<file path="src/rtl/bf_run_ctrl_if.sv">
// Core-side control bundle between the run controller and the brainfuck core.
// master = controller (issues load/clear/run/step), slave = core (reports status).
interface bf_run_ctrl_if;
    logic core_loaded;
    logic core_halted;
    logic core_instr_done;
    logic load_req;
    logic core_clear;
    logic core_run;
    logic core_step;

    modport master (
        input  core_loaded, core_halted, core_instr_done,
        output load_req, core_clear, core_run, core_step
    );

    modport slave (
        output core_loaded, core_halted, core_instr_done,
        input  load_req, core_clear, core_run, core_step
    );
endinterface

</file>
<file path="src/rtl/bf_run_ctrl.sv">
// Front-panel run controller: debounces load/start/step and sequences the core; optional watchdog via RUN_WATCHDOG_EN.
// Latency: control pulse DB_CYCLES+3 edges after raw press is first sampled; core status -> outputs 1 cycle.
// Backpressure: none; buttons arriving in busy states (LOADING, STEP, ...) are dropped, not queued.
module bf_run_ctrl #(
    parameter int unsigned DB_CYCLES = 65536
`ifdef RUN_WATCHDOG_EN
  , parameter int unsigned WD_CYCLES = 16777216
`endif
) (
    input  logic                CLK,
    input  logic                resetn,
    input  logic                btn_load,
    input  logic                btn_start,
    input  logic                btn_step,
    bf_run_ctrl_if.master       core,
    output logic [2:0]          state_id,
    output logic                wd_timeout
);

    localparam int CW = $clog2(DB_CYCLES + 1);
    localparam int B_STEP  = 0;
    localparam int B_START = 1;
    localparam int B_LOAD  = 2;

    typedef enum logic [2:0] {
        S_IDLE    = 3'd0,
        S_LOADING = 3'd1,
        S_READY   = 3'd2,
        S_RUNNING = 3'd3,
        S_PAUSED  = 3'd4,
        S_STEP    = 3'd5,
        S_DONE    = 3'd6
    } state_t;

    logic [2:0]    btn_raw;
    logic [2:0]    sync1;
    logic [2:0]    sync2;
    logic [2:0]    acc;
    logic [2:0]    acc_d;
    logic [2:0]    btn_pls;
    logic [CW-1:0] db_cnt [3];

    state_t state;
    state_t state_nxt;
    logic   clr_nxt, load_nxt, run_nxt, step_nxt;
    logic   clr_q, load_q, run_q, step_q;
    logic   wd_hit;
    logic   wd_to_nxt;

    assign btn_raw = {btn_load, btn_start, btn_step};

    // Accepted level only changes after DB_CYCLES consecutive disagreeing samples.
    always_ff @(posedge CLK or negedge resetn) begin
        if (!resetn) begin
            sync1 <= '0;
            sync2 <= '0;
            acc   <= '0;
            acc_d <= '0;
            for (int i = 0; i < 3; i++) db_cnt[i] <= '0;
        end else begin
            sync1 <= btn_raw;
            sync2 <= sync1;
            acc_d <= acc;
            for (int i = 0; i < 3; i++) begin
                if (sync2[i] != acc[i]) begin
                    if (db_cnt[i] == CW'(DB_CYCLES - 1)) begin
                        acc[i]    <= sync2[i];
                        db_cnt[i] <= '0;
                    end else begin
                        db_cnt[i] <= db_cnt[i] + 1'b1;
                    end
                end else begin
                    db_cnt[i] <= '0;
                end
            end
        end
    end

    assign btn_pls = acc & ~acc_d;

`ifdef RUN_WATCHDOG_EN
    logic [31:0] wd_cnt;
    logic        wd_to_q;

    assign wd_hit     = (state == S_RUNNING) && (wd_cnt >= WD_CYCLES - 1);
    assign wd_timeout = wd_to_q;

    always_ff @(posedge CLK or negedge resetn) begin
        if (!resetn) begin
            wd_cnt  <= '0;
            wd_to_q <= 1'b0;
        end else begin
            wd_to_q <= wd_to_nxt;
            if (clr_nxt)
                wd_cnt <= '0;
            else if (run_q)
                wd_cnt <= wd_cnt + 32'd1;
        end
    end
`else
    assign wd_hit     = 1'b0;
    assign wd_timeout = 1'b0;
`endif

    always_ff @(posedge CLK or negedge resetn) begin
        if (!resetn) begin
            state  <= S_IDLE;
            clr_q  <= 1'b0;
            load_q <= 1'b0;
            run_q  <= 1'b0;
            step_q <= 1'b0;
        end else begin
            state  <= state_nxt;
            clr_q  <= clr_nxt;
            load_q <= load_nxt;
            run_q  <= run_nxt;
            step_q <= step_nxt;
        end
    end

    // Button priority inside each state: load > start > step.
    always_comb begin
        state_nxt = state;
        clr_nxt   = 1'b0;
        load_nxt  = 1'b0;
        wd_to_nxt = wd_timeout;
        case (state)
            S_IDLE: begin
                if (btn_pls[B_LOAD]) begin
                    clr_nxt   = 1'b1;
                    load_nxt  = 1'b1;
                    state_nxt = S_LOADING;
                end
            end
            S_LOADING: begin
                if (core.core_loaded) state_nxt = S_READY;
            end
            S_READY, S_PAUSED: begin
                if (btn_pls[B_LOAD]) begin
                    clr_nxt   = 1'b1;
                    load_nxt  = 1'b1;
                    state_nxt = S_LOADING;
                end else if (btn_pls[B_START]) begin
                    state_nxt = S_RUNNING;
                end else if (btn_pls[B_STEP]) begin
                    state_nxt = S_STEP;
                end
            end
            S_RUNNING: begin
                if (core.core_halted) begin
                    state_nxt = S_DONE;
                end else if (wd_hit) begin
                    state_nxt = S_DONE;
                    wd_to_nxt = 1'b1;
                end else if (btn_pls[B_START]) begin
                    state_nxt = S_PAUSED;
                end
            end
            S_STEP: begin
                if (core.core_instr_done)
                    state_nxt = core.core_halted ? S_DONE : S_PAUSED;
            end
            S_DONE: begin
                if (btn_pls[B_LOAD]) begin
                    clr_nxt   = 1'b1;
                    load_nxt  = 1'b1;
                    state_nxt = S_LOADING;
                end else if (btn_pls[B_START]) begin
                    clr_nxt   = 1'b1;
                    state_nxt = S_READY;
                end
            end
            default: state_nxt = S_IDLE;
        endcase
        if (clr_nxt) wd_to_nxt = 1'b0;
        run_nxt  = (state_nxt == S_RUNNING);
        step_nxt = (state_nxt == S_STEP) && (state != S_STEP);
    end

    assign core.core_clear = clr_q;
    assign core.load_req   = load_q;
    assign core.core_run   = run_q;
    assign core.core_step  = step_q;
    assign state_id        = state;

endmodule

</file>
<file path="src/flat_wrapper.sv">
// flat-port wrapper written by rule: the top's interface ports become plain ports
module bf_run_ctrl_flat 
#(
    parameter int unsigned DB_CYCLES = 65536

)
  (CLK, resetn, btn_load, btn_start, btn_step, state_id, wd_timeout, core_core_loaded, core_core_halted, core_core_instr_done, core_load_req, core_core_clear, core_core_run, core_core_step);
  bf_run_ctrl_if core_i ();
  input  logic CLK;
  input  logic resetn;
  input  logic btn_load;
  input  logic btn_start;
  input  logic btn_step;
  output logic [2:0] state_id;
  output logic wd_timeout;
  input wire logic [$bits(core_i.core_loaded)-1:0] core_core_loaded;
  input wire logic [$bits(core_i.core_halted)-1:0] core_core_halted;
  input wire logic [$bits(core_i.core_instr_done)-1:0] core_core_instr_done;
  output wire logic [$bits(core_i.load_req)-1:0] core_load_req;
  output wire logic [$bits(core_i.core_clear)-1:0] core_core_clear;
  output wire logic [$bits(core_i.core_run)-1:0] core_core_run;
  output wire logic [$bits(core_i.core_step)-1:0] core_core_step;
  assign core_i.core_loaded = core_core_loaded;
  assign core_i.core_halted = core_core_halted;
  assign core_i.core_instr_done = core_core_instr_done;
  assign core_load_req = core_i.load_req;
  assign core_core_clear = core_i.core_clear;
  assign core_core_run = core_i.core_run;
  assign core_core_step = core_i.core_step;
  bf_run_ctrl #(.DB_CYCLES(DB_CYCLES)) u_core (.CLK(CLK), .resetn(resetn), .btn_load(btn_load), .btn_start(btn_start), .btn_step(btn_step), .core(core_i), .state_id(state_id), .wd_timeout(wd_timeout));
endmodule
</file>
<file path="config.mk">
export PLATFORM = asap7
export DESIGN_NAME = bf_run_ctrl_flat
export DESIGN_NICKNAME = d
export VERILOG_FILES = /design/src/rtl/bf_run_ctrl_if.sv /design/src/rtl/bf_run_ctrl.sv /design/src/flat_wrapper.sv
export SDC_FILE = /design/constraint.sdc
export NUM_CORES = 1
export LEC_CHECK = 0
export ABC_CLOCK_PERIOD_IN_PS = 840
export BUFFER_PORTS_ARGS = -buffer_cell BUFx2_ASAP7_75t_R
export CAP_MARGIN = 0
export CORE_MARGIN = 2.5
export CORE_UTILIZATION = 60
export CORNER = WC
export DETAILED_ROUTE_END_ITERATION = 8
export PLACE_DENSITY_LB_ADDON = 0.08
export SLEW_MARGIN = 15
export SYNTH_ARGS = -nofsm -noshare
export SYNTH_HDL_FRONTEND = slang
export SYNTH_SLANG_ARGS = --single-unit
</file>
<file path="constraint.sdc">
# times in ps, capacitances in fF
create_clock -name CLK -period 840 [get_ports CLK]
set_clock_uncertainty 15 [all_clocks]
set_input_delay 42 -clock CLK [delete_from_list [all_inputs] [get_ports CLK]]
set_output_delay 42 -clock CLK [all_outputs]
set_load 1 [all_outputs]
</file>
# ---- Word level (Yosys, flattened, before mapping)
# Cells that the tools add are included.
dict set report op_classes {
  addsub 3
  eq_ne 15
  muxes 23
  bitwise 2
  n_reduce_logical 8
}
# op n
set op_table {}
lappend op_table {{2-to-1 mux 17 bit} 6}
lappend op_table {{adder 17 x 1 -> 17 bit (second input constant)} 3}
lappend op_table {{== test 17 x 16 -> 1 bit (second input constant)} 3}
lappend op_table {{2-to-1 mux 3 bit} 10}
lappend op_table {{one-hot mux 3 bit (6 select lines)} 1}
lappend op_table {{== test 3 bit (second input constant)} 4}
lappend op_table {{== test 3 x 2 -> 1 bit (second input constant)} 3}
lappend op_table {{AND reduction 2 bit} 3}
lappend op_table {{2-to-1 mux 1 bit} 4}
lappend op_table {{OR reduction 4 bit} 1}
lappend op_table {{bitwise AND 3 bit} 1}
lappend op_table {{== test 3 x 1 -> 1 bit (second input constant)} 1}
lappend op_table {{logical NOT 3 bit} 1}
lappend op_table {{!= test 1 bit} 3}
lappend op_table {{!= test 3 bit (second input constant)} 1}
lappend op_table {{NOT 3 bit} 1}
lappend op_table {{OR reduction 3 bit} 1}
lappend op_table {{2-to-1 mux 2 bit} 1}
lappend op_table {{one-hot mux 1 bit (2 select lines)} 1}
lappend op_table {{OR reduction 2 bit} 1}
lappend op_table {{logical AND 1 bit} 1}
dict set report totals {
  reg_bits 70
  inputBits 8
  elab_cells 65
}

# ---- Logic depth before layout (Yosys ltp)
# Gate-level depths: netlist of the first run.
dict set report depth {
  depth_word 8
  ltp_mapped 8
  ltp_nobuf 5
}

# ---- Least setup slack after synthesis of the first run
# No wires, ideal clock.
dict set report synth_path {
  path_kind {flip-flop to flip-flop}
  from {register u_core.db_cnt[34] (netlist name)}
  to {register u_core.db_cnt[49] (netlist name)}
  arrival_time_ps 480.7
  path_slack_ps 311.1
  stages_incl_launch_ff 8
  cell_sequence {DFFASRHQNx1 > OR5x1 > OR5x1 > BUFx2 > OR4x1 > NAND2x1 > OA211x2 > BUFx2}
}
dict set report synth_between {
  elab_chain_cells 3
}
# item line
set synth_lines {}
lappend synth_lines {{from (decl)} bf_run_ctrl.sv:41} ;# logic [CW-1:0] db_cnt [3];
lappend synth_lines {{from (signal, indexed assignment)} bf_run_ctrl.sv:70} ;# db_cnt[i] <= db_cnt[i] + 1'b1;
lappend synth_lines {{adder 17 x 1 -> 17 bit / == test 17 x 16 -> 1 bit (equally long branches)} {bf_run_ctrl.sv:70, bf_run_ctrl.sv:66}}
lappend synth_lines {{2-to-1 mux 17 bit (*)} bf_run_ctrl.sv:66} ;# if (db_cnt[i] == CW'(DB_CYCLES - 1)) begin
lappend synth_lines {{2-to-1 mux 17 bit (*)} bf_run_ctrl.sv:65} ;# if (sync2[i] != acc[i]) begin
# Mark *: on every way between the ends. The rest lies on a longest branch, timed or not.
# A chain may end at the register's enable or synchronous reset.

# ---- Worst setup path in the final report of the first run
dict set report layout_path {
  from {register u_core.db_cnt[18] (netlist name)}
  to {register u_core.acc[1]}
}
dict set report layout_between {
  elab_chain_cells 2
}
# item line
set layout_lines {}
lappend layout_lines {{== test 17 x 16 -> 1 bit} bf_run_ctrl.sv:66}
lappend layout_lines {{AND reduction 2 bit (no source line)} --}
lappend layout_lines {{to (signal, indexed assignment)} bf_run_ctrl.sv:67} ;# acc[i] <= sync2[i];
lappend layout_lines {{to (decl)} bf_run_ctrl.sv:38} ;# logic [2:0] acc;
# No other way between the ends.

==> impl_results.md, run 1 <==
- Simple-gate share of the synthesized area: approximately a quarter
- CTS tree: built
- Worst path slowest cell: DFFASRHQNx1
- Crit Path Category: reg -> reg
- Antenna cell count: 0
- RSZ-0062 raised after global routing: false
- Status: completed
- Clock power frac: 48.5%
- DRT antenna net count: 0
- Multi-input logic area: roughly 18 um2
- Core ar.: 73.2 um2
- Worst slew pin tran: 229 ps
- Dpl cell area: 51.3 um2
- Fraction of layout cells with a size suffix above 1: 24.2%
- Power Density: 1990 mW/mm2
- DR WL/cell: 1.45 um
- P_leak: 500 nW
- MaxCap Viol Count: 0
- Yosys reg bits: 70
- WL M4: 50 um
- CTS buffer count: 9
- Die Height: 13.8 um
- Reg2reg start: u_core.db_cnt[18]
- Via/cell ratio: roughly 6.3
- Sw Pwr: approximately 0.031 mW
- CP cell instances: OR5x2 -> OR5x1 -> OR5x1 -> OA21x2 -> AOI21x1
- Post-synthesis sequential area ratio: 57.2%
- Compound-Gate Fraction of Synth Area: 9.24%
- Mapped Area: ~46 um2
- Post-route cell area: ~54 um2
- Final min period: around 550 ps
- CP endpoint kind: flop
- Placer Congestion: between 0.5 and 0.6
- Worst rel slew slack: 28.5%
- Highest Signal Layer: M5
- Comb power frac: 8.0%
- Synth async-reset ratio: 100%
- First-pass GRT wire length: 1.13 mm
- Arrival time at the worst endpoint: around 600 ps
- Clock Pin Slew Worst Setup and Hold Paths: 51 ps
- Drt drc: 0
- CP dominant cell by count: OR5x1
- DP HPWL: 464 um
- Clock root buffer: BUFx2
- Worst setup startpoint: u_core.db_cnt[18]
- Ys Warns: 1
- Max-slew violations: 0
- Hold_buf cts: 12
- Period utilization: about two thirds
- M3 routed WL: 329 um
- Cell count after synthesis: 286
- Register Area: 26.5 um2
- Final setup viols: 0
- Fmax: between 1500 and 2000 MHz
- Finished Layout Cells: 451
- Starting Density: 63.4%
- Total track usage: 4.31%
- NumNets Final: 392
- Fill cells: 372
- CP Launch Type: flop
- First-pass DRT Iterations: 4
- Synth Flop Type: DFFASRHQNx1
- Adder-cell share of the synthesized area: 0%
- Post-Syn Area per Cell: 0.162 um2
- Die ar.: 190 um2
- DRT iter0 DRCs: just over 70
- Die Width: 13.8 um
- Wl on M2: 253 um
- Htree depth: 3
- Peak supply drop: about 0.79 mV
- Critical path required time: 891 ps
- XOR/XNOR Fraction of Synth Area: about 2.8%
- DP Cell Count: between 400 and 500
- Pwr Total: 0.108 mW
- Site row count: 31
- Buffer levels on the longest clock path: 2
- Clk sinks: 70
- Critical-path maximum fanout: 9
- Vias in the first global route: 2602
- Post-CTS setup buffers: 0
- Syn-to-layout area delta: 16.8%
- Congestion Overflow GR: 0
- Register-to-Register Path Depth: 5
- Largest net degree at the start of global routing: 37
- Internal power: 0.0762 mW
- Endpoints failing hold: 0
- Post-synth cell types: 29
- I/O Buffers: 14
- Crit-path max cell delay: 120 ps
- I/O Pins: 16
- PostCTS Resize Cnt: 0
- Hold Crit Class: in -> async
- Total Wirelength: roughly 660 um
- Sequential power share: 43.5%
- Largest family of logic cells by synthesized area: simple AND/OR/NAND/NOR gates
- Sw Ratio: 28.9%
- Setup TNS: 0 ps
- Clock Latency Late Sink: approximately 94 ps
- Vias: 2829
- Commonest cells after routing, fill and taps aside: DFFASRHQNx1, TIEHIx1, AND3x1, BUFx2, NAND2x1
## per-layer routing
layer,GRT usage (%),up-vias
M7,0,-
M6,0,0
M5,1.69,0
M4,1.44,21
M3,8.28,133
M2,9.70,1573
M1,-,1102
## sequential cells by signal, summed over array words and instances (netlist names)
name / flops
u_core.db_cnt: 51
u_core.sync2: 3
u_core.core.core_run: 1
u_core.core.core_step: 1
u_core.sync1: 3
u_core.acc: 3
u_core.core.load_req: 1
u_core.core.core_clear: 1
u_core.acc_d: 3
u_core.state_id: 3
## final timing paths
| path | end | slack (ps) |
|---|---|---|
| setup reg to reg | u_core.acc[1] | 291 |
| max in group asynchronous | u_core.db_cnt[26] | 730 |
| hold reg to reg | u_core.sync2[1] | 51 |
| hold / removal | u_core.db_cnt[14] | 13 |
| min in group CLK | u_core.state_id[0] | 13 |
| setup / recovery | u_core.acc[1] | 291 |
## power groups by stage
| stage | Sequential, mW | Combinational [mW] | Clock (mW) |
|---|---|---|---|
| after floorplan | 0.0483 | 0.00546 | 0 |
| after global placement | 0.0484 | 0.00748 | 0 |
| after detailed placement | 0.0485 | 0.00753 | 0 |
| after CTS | 0.0470 | 0.00828 | 0.0530 |
| after global routing | 0.0471 | 0.00925 | 0.0557 |
| final | 0.0470 | 0.00860 | 0.0524 |
## critical path: cells and delay by family, from the launching register on
family	cells	cell delay [ps]
flops	1	120
compound gates	2	65
simple gates	3	323
## synth_stat cells, drive strengths merged (2+ instances only)
cell,n,area [um2]
AOI21,6,0.700
OR2,14,1.28
XOR2,8,1.28
OAI21,12,1.40
OR3,20,1.75
INV,19,0.831
OA211,6,0.700
OR5,6,0.714
NOR2,2,0.175
AND2,12,1.05
DFFASRHQN,70,26.5
BUF,13,1.06
AND4,2,0.204
AO21,5,0.437
OR4,9,0.933
NAND2,31,2.71
AND3,40,3.50
OA21,5,0.510
## cell families after synthesis
family | after synthesis
AOI/OAI and AO/OA | 38
other | 2
and+or+nand+nor | 136
xor gates and xnor gates | 8
buffers and inverters | 32
DFF | 70
## per-stage QoR
step / setup WS [ps] / util (%) / hold slack (ps)
5_1_grt: 278 / 74.0 / 4.88
2_1_floorplan: 311 / - / -1.25
6_report: 291 / 74.0 / 12.9
4_1_cts: 290 / 73.6 / 0.163
3_3_place_gp: 301 / 70.0 / 34.0
3_5_place_dp: 294 / 70.0 / 34.0
## layout make-up
class,instances,area share (%)
clock inverters,1,0.134
inverters,19,1.53
flip-flops and latches,70,49.0
well taps,62,3.34
tie cells,71,5.73
clock buffers,15,3.12
multi-input cells,182,33.0
repair buffers,31,4.20
(Power assumes the default switching activity.)
==> run 2, diff against run 1 <==
--- a/config.mk
+++ b/config.mk
@@ -5,7 +5,7 @@
 export SDC_FILE = /design/constraint.sdc
 export NUM_CORES = 1
 export LEC_CHECK = 0
-export ABC_CLOCK_PERIOD_IN_PS = 840
+export ABC_CLOCK_PERIOD_IN_PS = 570
 export BUFFER_PORTS_ARGS = -buffer_cell BUFx2_ASAP7_75t_R
 export CAP_MARGIN = 0
 export CORE_MARGIN = 2.5
==> constraint.sdc (replaced) <==
# times in ps, capacitances in fF
create_clock -name CLK -period 570 [get_ports CLK]
set_clock_uncertainty 15 [all_clocks]
set_input_delay 28.5 -clock CLK [delete_from_list [all_inputs] [get_ports CLK]]
set_output_delay 28.5 -clock CLK [all_outputs]
set_load 1 [all_outputs]
==> run 2 against run 1 <==
Effect of this change:
- sequential share of layout area down 0.20 points
- global-route usage up 0.29 points
- die area unchanged
- register-to-register slack worse by 270 ps
- power up 40%
- via count up 3.6%
- final area up 0.40%
- maximum frequency down 0.46%
- largest cell class unchanged
- largest power group is now sequential cells
==> impl_results.md, run 2 (synthesis results as in run 1) <==
- Status: completed
- P_leak: 502 nW (+0.38%)
- Period utilization: 96.7% (+31 points)
- Placer Congestion: 0.539 (about the same)
- Clock Pin Slew Worst Setup and Hold Paths: 51 ps (about the same)
- Fmax: 1810 MHz (-0.46%)
- Syn-to-layout area delta: 17.3%
- DP HPWL: 479 um (+3.3%)
- Die ar.: 190 um2 (unchanged)
- RSZ-0062 raised after global routing: false
- Setup slack, reg-to-reg: 19 ps (-273 ps)
- Hold Crit Class: in -> async
- Worst rel slew slack: 58.2% (+30 points)
- Fraction of layout cells with a size suffix above 1: 24.9% (+0.77 points)
- Peak supply drop: 0.965 mV (+22%)
- CTS tree: built
- Worst slew pin tran: 134 ps (-95.1 ps)
- Buffer levels on the longest clock path: 2 (unchanged)
- Crit Path Category: reg -> reg
- MaxCap Viol Count: 0 (unchanged)
- Reg2reg start: u_core.db_cnt[19]
- Antenna cell count: 0 (unchanged)
- Max reg flops: 51 (unchanged)
- CTS buffer count: 9 (unchanged)
- Max-slew violations: 0 (unchanged)
- Largest net degree at the start of global routing: 50 (+35%)
- Register-to-Register Path Depth: 5 (unchanged)
- Congestion Overflow GR: 0 (unchanged)
- Power Density: 2780 mW/mm2 (+40%)
- Clk sinks: 70 (unchanged)
- Site row count: 31 (unchanged)
- Final setup margin: 18.6 ps (-273 ps)
- Endpoints failing hold: 0 (unchanged)
- I/O Pins: 16 (unchanged)
- Commonest cells after routing, fill and taps aside: DFFASRHQNx1, TIEHIx1, BUFx2, AND3x1, NAND2x1
- Total track usage: 4.60% (+0.29 points)
- Vias: 2931 (+3.6%)
- Final setup viols: 0 (unchanged)
- CP Launch Type: flop
- I/O Buffers: 14 (unchanged)
- Core ar.: 73.2 um2 (unchanged)
- Die Width: 13.8 um (unchanged)
- Final min period: 551 ps (+2.56 ps)
- Worst flop-to-flop path endpoint: u_core.acc[1]
- Die Height: 13.8 um (unchanged)
- Starting Density: 63.4% (unchanged)
- NumNets Final: 398 (+1.5%)
- CP endpoint kind: flop
- DRT iter0 DRCs: 62 (-13%)
- Total Wirelength: 697 um (+6.4%)
- First-pass DRT Iterations: 4 (unchanged)
- Htree depth: 3 (unchanged)
- DRT antenna net count: 0 (unchanged)
- Most flop-heavy register: u_core.db_cnt
- First-pass GRT wire length: 1.19 mm (+6.0%)
- Critical-path maximum fanout: 9 (unchanged)
- Fin util: 74.3% (+0.30 points)
- Vias in the first global route: 2695 (+3.6%)
- Post-place setup slack: 28.3 ps (-265 ps)
- Via/cell ratio: 6.44 (+2.7%)
- Drt drc: 0 (unchanged)
- Setup TNS: 0 ps (unchanged)
- Arrival time at the worst endpoint: 600 ps (about the same)
- Clock root buffer: BUFx2
- Clock Latency Late Sink: 94 ps (about the same)
- DR WL/cell: 1.53 um (+5.5%)
- Critical path required time: 619 ps (-273 ps)
- Post-CTS setup buffers: 0 (unchanged)
## run 2: final cells by class
cell class                      instances  area [um2]
Clock buffer                           14        1.46
Fill cell                             368        18.8
Inverter                               19       0.831
Multi-Input combinational cell        182        17.9
Sequential cell                        70        26.5
Tap cell                               62        1.81
Tie cell                               71        3.11
Timing Repair Buffer                   37        2.80
## run 2: per-stage QoR
stage               instances  instance area [um2]  power [mW]  hold WS (ps)
global placement          422                 51.5      0.0826          20.3
CTS                       454                 54.4       0.151          1.79
global route              455                 54.4       0.157          2.43
floorplan                 355                 49.4      0.0790         -14.7
detailed placement        422                 51.5      0.0828          20.4
finish                    455                 54.4       0.151          6.74
## run 2: what timing repair did
item / CTS / global route
setup endpoints to repair: 0 / 0
hold endpoints to repair: 53 / 1
hold buffers: 18 / 1
## run 2: worst max-delay path, cell delays in order, from the launching register on
cell and delay, ps:
DFFASRHQNx1 114, OR5x2 106, OR5x1 117, OR5x1 101, OA21x2 48, AOI21x1 18
## run 2: how the worst max path moves through the flow
stage,endpoint,slack (ps),start,cells after the start
4_1_cts,u_core.acc[1],20,u_core.db_cnt[19],5
3_5_place_dp,u_core.acc[1],28,u_core.db_cnt[19],5
6_report,u_core.acc[1],19,u_core.db_cnt[19],5
2_1_floorplan,u_core.db_cnt[49],41,u_core.db_cnt[34],7
5_1_grt,u_core.acc[1],8,u_core.db_cnt[19],5
3_3_place_gp,u_core.acc[1],38,u_core.db_cnt[19],5
## run 2: metal layers
metal,up-vias,track usage (%),wire length [um]
M7,-,0,0
M3,142,9.22,358
M2,1654,9.99,267
M5,0,1.71,21
M6,0,0,0
M1,1112,-,-
M4,23,1.52,50
## run 2: power by group
part / total, mW / internal (mW) / switching, mW
sequential: 0.0688 / 0.0672 / 0.00148
clock: 0.0686 / 0.0332 / 0.0354
combinational: 0.0138 / 0.00521 / 0.00822
total: 0.151 / 0.106 / 0.0451
==> run 3, diff against run 2 <==
--- a/config.mk
+++ b/config.mk
@@ -13,6 +13,7 @@
 export CORNER = WC
 export DETAILED_ROUTE_END_ITERATION = 8
 export PLACE_DENSITY_LB_ADDON = 0.08
+export RECOVER_POWER = 25
 export SLEW_MARGIN = 15
 export SYNTH_ARGS = -nofsm -noshare
 export SYNTH_HDL_FRONTEND = slang
==> run 3 against run 2 <==
Effect of this change:
- the run now ends with slew limit unresolved
- sequential share of layout area is 0.092 points higher
- clock power about the same
- flip-flop and latch count did not move
- critical path type unchanged
- critical endpoint unchanged
==> impl_results.md, run 3 (synthesis results as in run 1) <==
- Sw Ratio: 29.8% (-0.035 points)
- Clk sinks: 70 (unchanged)
- DR WL/cell: 1.54 um (+0.72%)
- Worst-case hold slack: 10.1 ps (+3.33 ps)
- Sequential power share: 45.6% (about the same)
- Htree depth: 3 (unchanged)
- DRT antenna net count: 0 (unchanged)
- Dpl cell area: 51.5 um2 (unchanged)
- Core ar.: 73.2 um2 (unchanged)
- Clock Latency Late Sink: 94 ps (about the same)
- Max reg flops: 51 (unchanged)
- Highest Signal Layer: M5
- I/O Pins: 16 (unchanged)
- Die ar.: 190 um2 (unchanged)
- Post-CTS setup buffers: 0 (unchanged)
- Vias: 2947 (+0.55%)
- Hold Crit Start: core_core_halted
- Die Height: 13.8 um (unchanged)
- Final min period: 551 ps (-0.103 ps)
- Fmax: 1810 MHz (about the same)
- I/O Buffers: 14 (unchanged)
- Via/cell ratio: 6.48 (+0.55%)
- Congestion Overflow GR: 0 (unchanged)
- Worst slew pin tran: 321 ps (+187 ps)
- Register-to-Register Path Depth: 5 (unchanged)
- Fraction of layout cells with a size suffix above 1: 24.9% (unchanged)
- DP HPWL: 479 um (unchanged)
- Post-route cell area: 54.3 um2 (-0.19%)
- Internal power: 0.105 mW (-0.17%)
- Wl on M2: 264 um (-1.1%)
- Site row count: 31 (unchanged)
- First-pass GRT wire length: 1.19 mm (unchanged)
- Reg2reg start: u_core.db_cnt[19]
- Failing checks: slew limit
- CTS tree: built
- Hold path depth: 4
- CTS buffer count: 9 (unchanged)
- Clock power frac: 45.4% (about the same)
- Most flop-heavy register: u_core.db_cnt
- Total track usage: 4.60% (unchanged)
- Buffer levels on the longest clock path: 2 (unchanged)
- Placer Congestion: 0.539 (unchanged)
- Die Width: 13.8 um (unchanged)
- RSZ-0062 raised after global routing: false
- Endpoints failing hold: 0 (unchanged)
- Comb power frac: 9.0% (about the same)
- CP endpoint kind: flop
- Arrival time at the worst endpoint: 600 ps (about the same)
- Power Density: 2780 mW/mm2 (about the same)
- Hold Crit Class: in -> reg
- Syn-to-layout area delta: 17.1%
- Starting Density: 63.4% (unchanged)
- MaxCap Viol Count: 0 (unchanged)
- P_leak: 499 nW (-0.56%)
- First-pass DRT Iterations: 4 (unchanged)
- WL M4: 56 um (+12%)
- M3 routed WL: 360 um (+0.56%)
- Vias in the first global route: 2695 (unchanged)
- Total Wirelength: 702 um (+0.72%)
- Commonest cells after routing, fill and taps aside: DFFASRHQNx1, TIEHIx1, BUFx2, AND3x1, NAND2x1
- Hold Path End: u_core.state_id[0]
- Pwr Total: 0.151 mW (-0.22%)
- Setup TNS: 0 ps (unchanged)
- Final setup viols: 0 (unchanged)
- Antenna cell count: 0 (unchanged)
- Critical-path maximum fanout: 9 (unchanged)
- Worst rel slew slack: -0.180% (-58 points)
- NumNets Final: 398 (unchanged)
- CP Launch Type: flop
- Crit Path Category: reg -> reg
- Critical path required time: 618 ps (about the same)
- Clock Pin Slew Worst Setup and Hold Paths: 47 ps (-4 ps)
- Max-slew violations: 9 (+9)
- Setup slack, reg-to-reg: 19 ps (about the same)
- Drt drc: 0 (unchanged)
- Clock root buffer: BUFx2
- Status: finished with violations
- Peak supply drop: 0.963 mV (-0.24%)
- Fin util: 74.2% (-0.14 points)
- Period utilization: 96.7% (about the same)
- DRT iter0 DRCs: 73 (+18%)
- Worst flop-to-flop path endpoint: u_core.acc[1]
- Sw Pwr: 0.0449 mW (-0.34%)
- Largest net degree at the start of global routing: 50 (unchanged)
-- run 3: changes by cell type in the layout (fill, tap and decap cells not counted) --
cell	before	now
BUFx2	44	47
BUFx3	2	0
BUFx6f	1	0
-- run 3: layout make-up --
cell class / count / area (um2)
Sequential cell: 70 / 26.5
Multi-Input combinational cell: 182 / 17.9
Inverter: 19 / 0.831
Tap cell: 62 / 1.81
Clock buffer: 14 / 1.46
Timing Repair Buffer: 37 / 2.70
Tie cell: 71 / 3.11
Fill cell: 369 / 18.9
-- run 3: worst max-delay path by stage --
stage	from	endpoint	slack, ps	depth (start not counted)
2_1_floorplan	u_core.db_cnt[34]	u_core.db_cnt[49]	41	7
3_3_place_gp	u_core.db_cnt[19]	u_core.acc[1]	38	5
3_5_place_dp	u_core.db_cnt[19]	u_core.acc[1]	28	5
4_1_cts	u_core.db_cnt[19]	u_core.acc[1]	20	5
5_1_grt	u_core.db_cnt[19]	u_core.acc[1]	8	5
6_report	u_core.db_cnt[19]	u_core.acc[1]	19	5
-- run 3: worst max-delay path, cell delays in order (launching register included) --
cell         delay [ps]
DFFASRHQNx1         114
OR5x2               106
OR5x1               117
OR5x1               101
OA21x2               48
AOI21x1              18
-- run 3: power groups by stage --
| stage | Combinational [mW] | Clock [mW] | Sequential, mW |
|---|---|---|---|
| final | 0.0136 | 0.0685 | 0.0688 |
| after global placement | 0.0117 | 0 | 0.0709 |
| after CTS | 0.0136 | 0.0691 | 0.0688 |
| after floorplan | 0.00790 | 0 | 0.0711 |
| after global routing | 0.0145 | 0.0731 | 0.0688 |
| after detailed placement | 0.0118 | 0 | 0.0710 |
-- run 3: timing repair --
action / in CTS / in global routing
setup endpoints to repair: 0 / 0
hold buffers: 18 / 1
hold endpoints to repair: 53 / 1
-- run 3: metal layers --
layer	up-vias	GRT usage, %
M1	1112	-
M3	153	9.22
M6	0	0
M7	-	0
M4	21	1.52
M2	1661	9.99
M5	0	1.71
-- run 3: per-stage QoR --
stage	worst slack, ps	cells
final	18.7	455
after global routing	8.39	455
after CTS	19.7	454
after detailed placement	28.3	422
after global placement	38.2	422
after floorplan	41.1	355
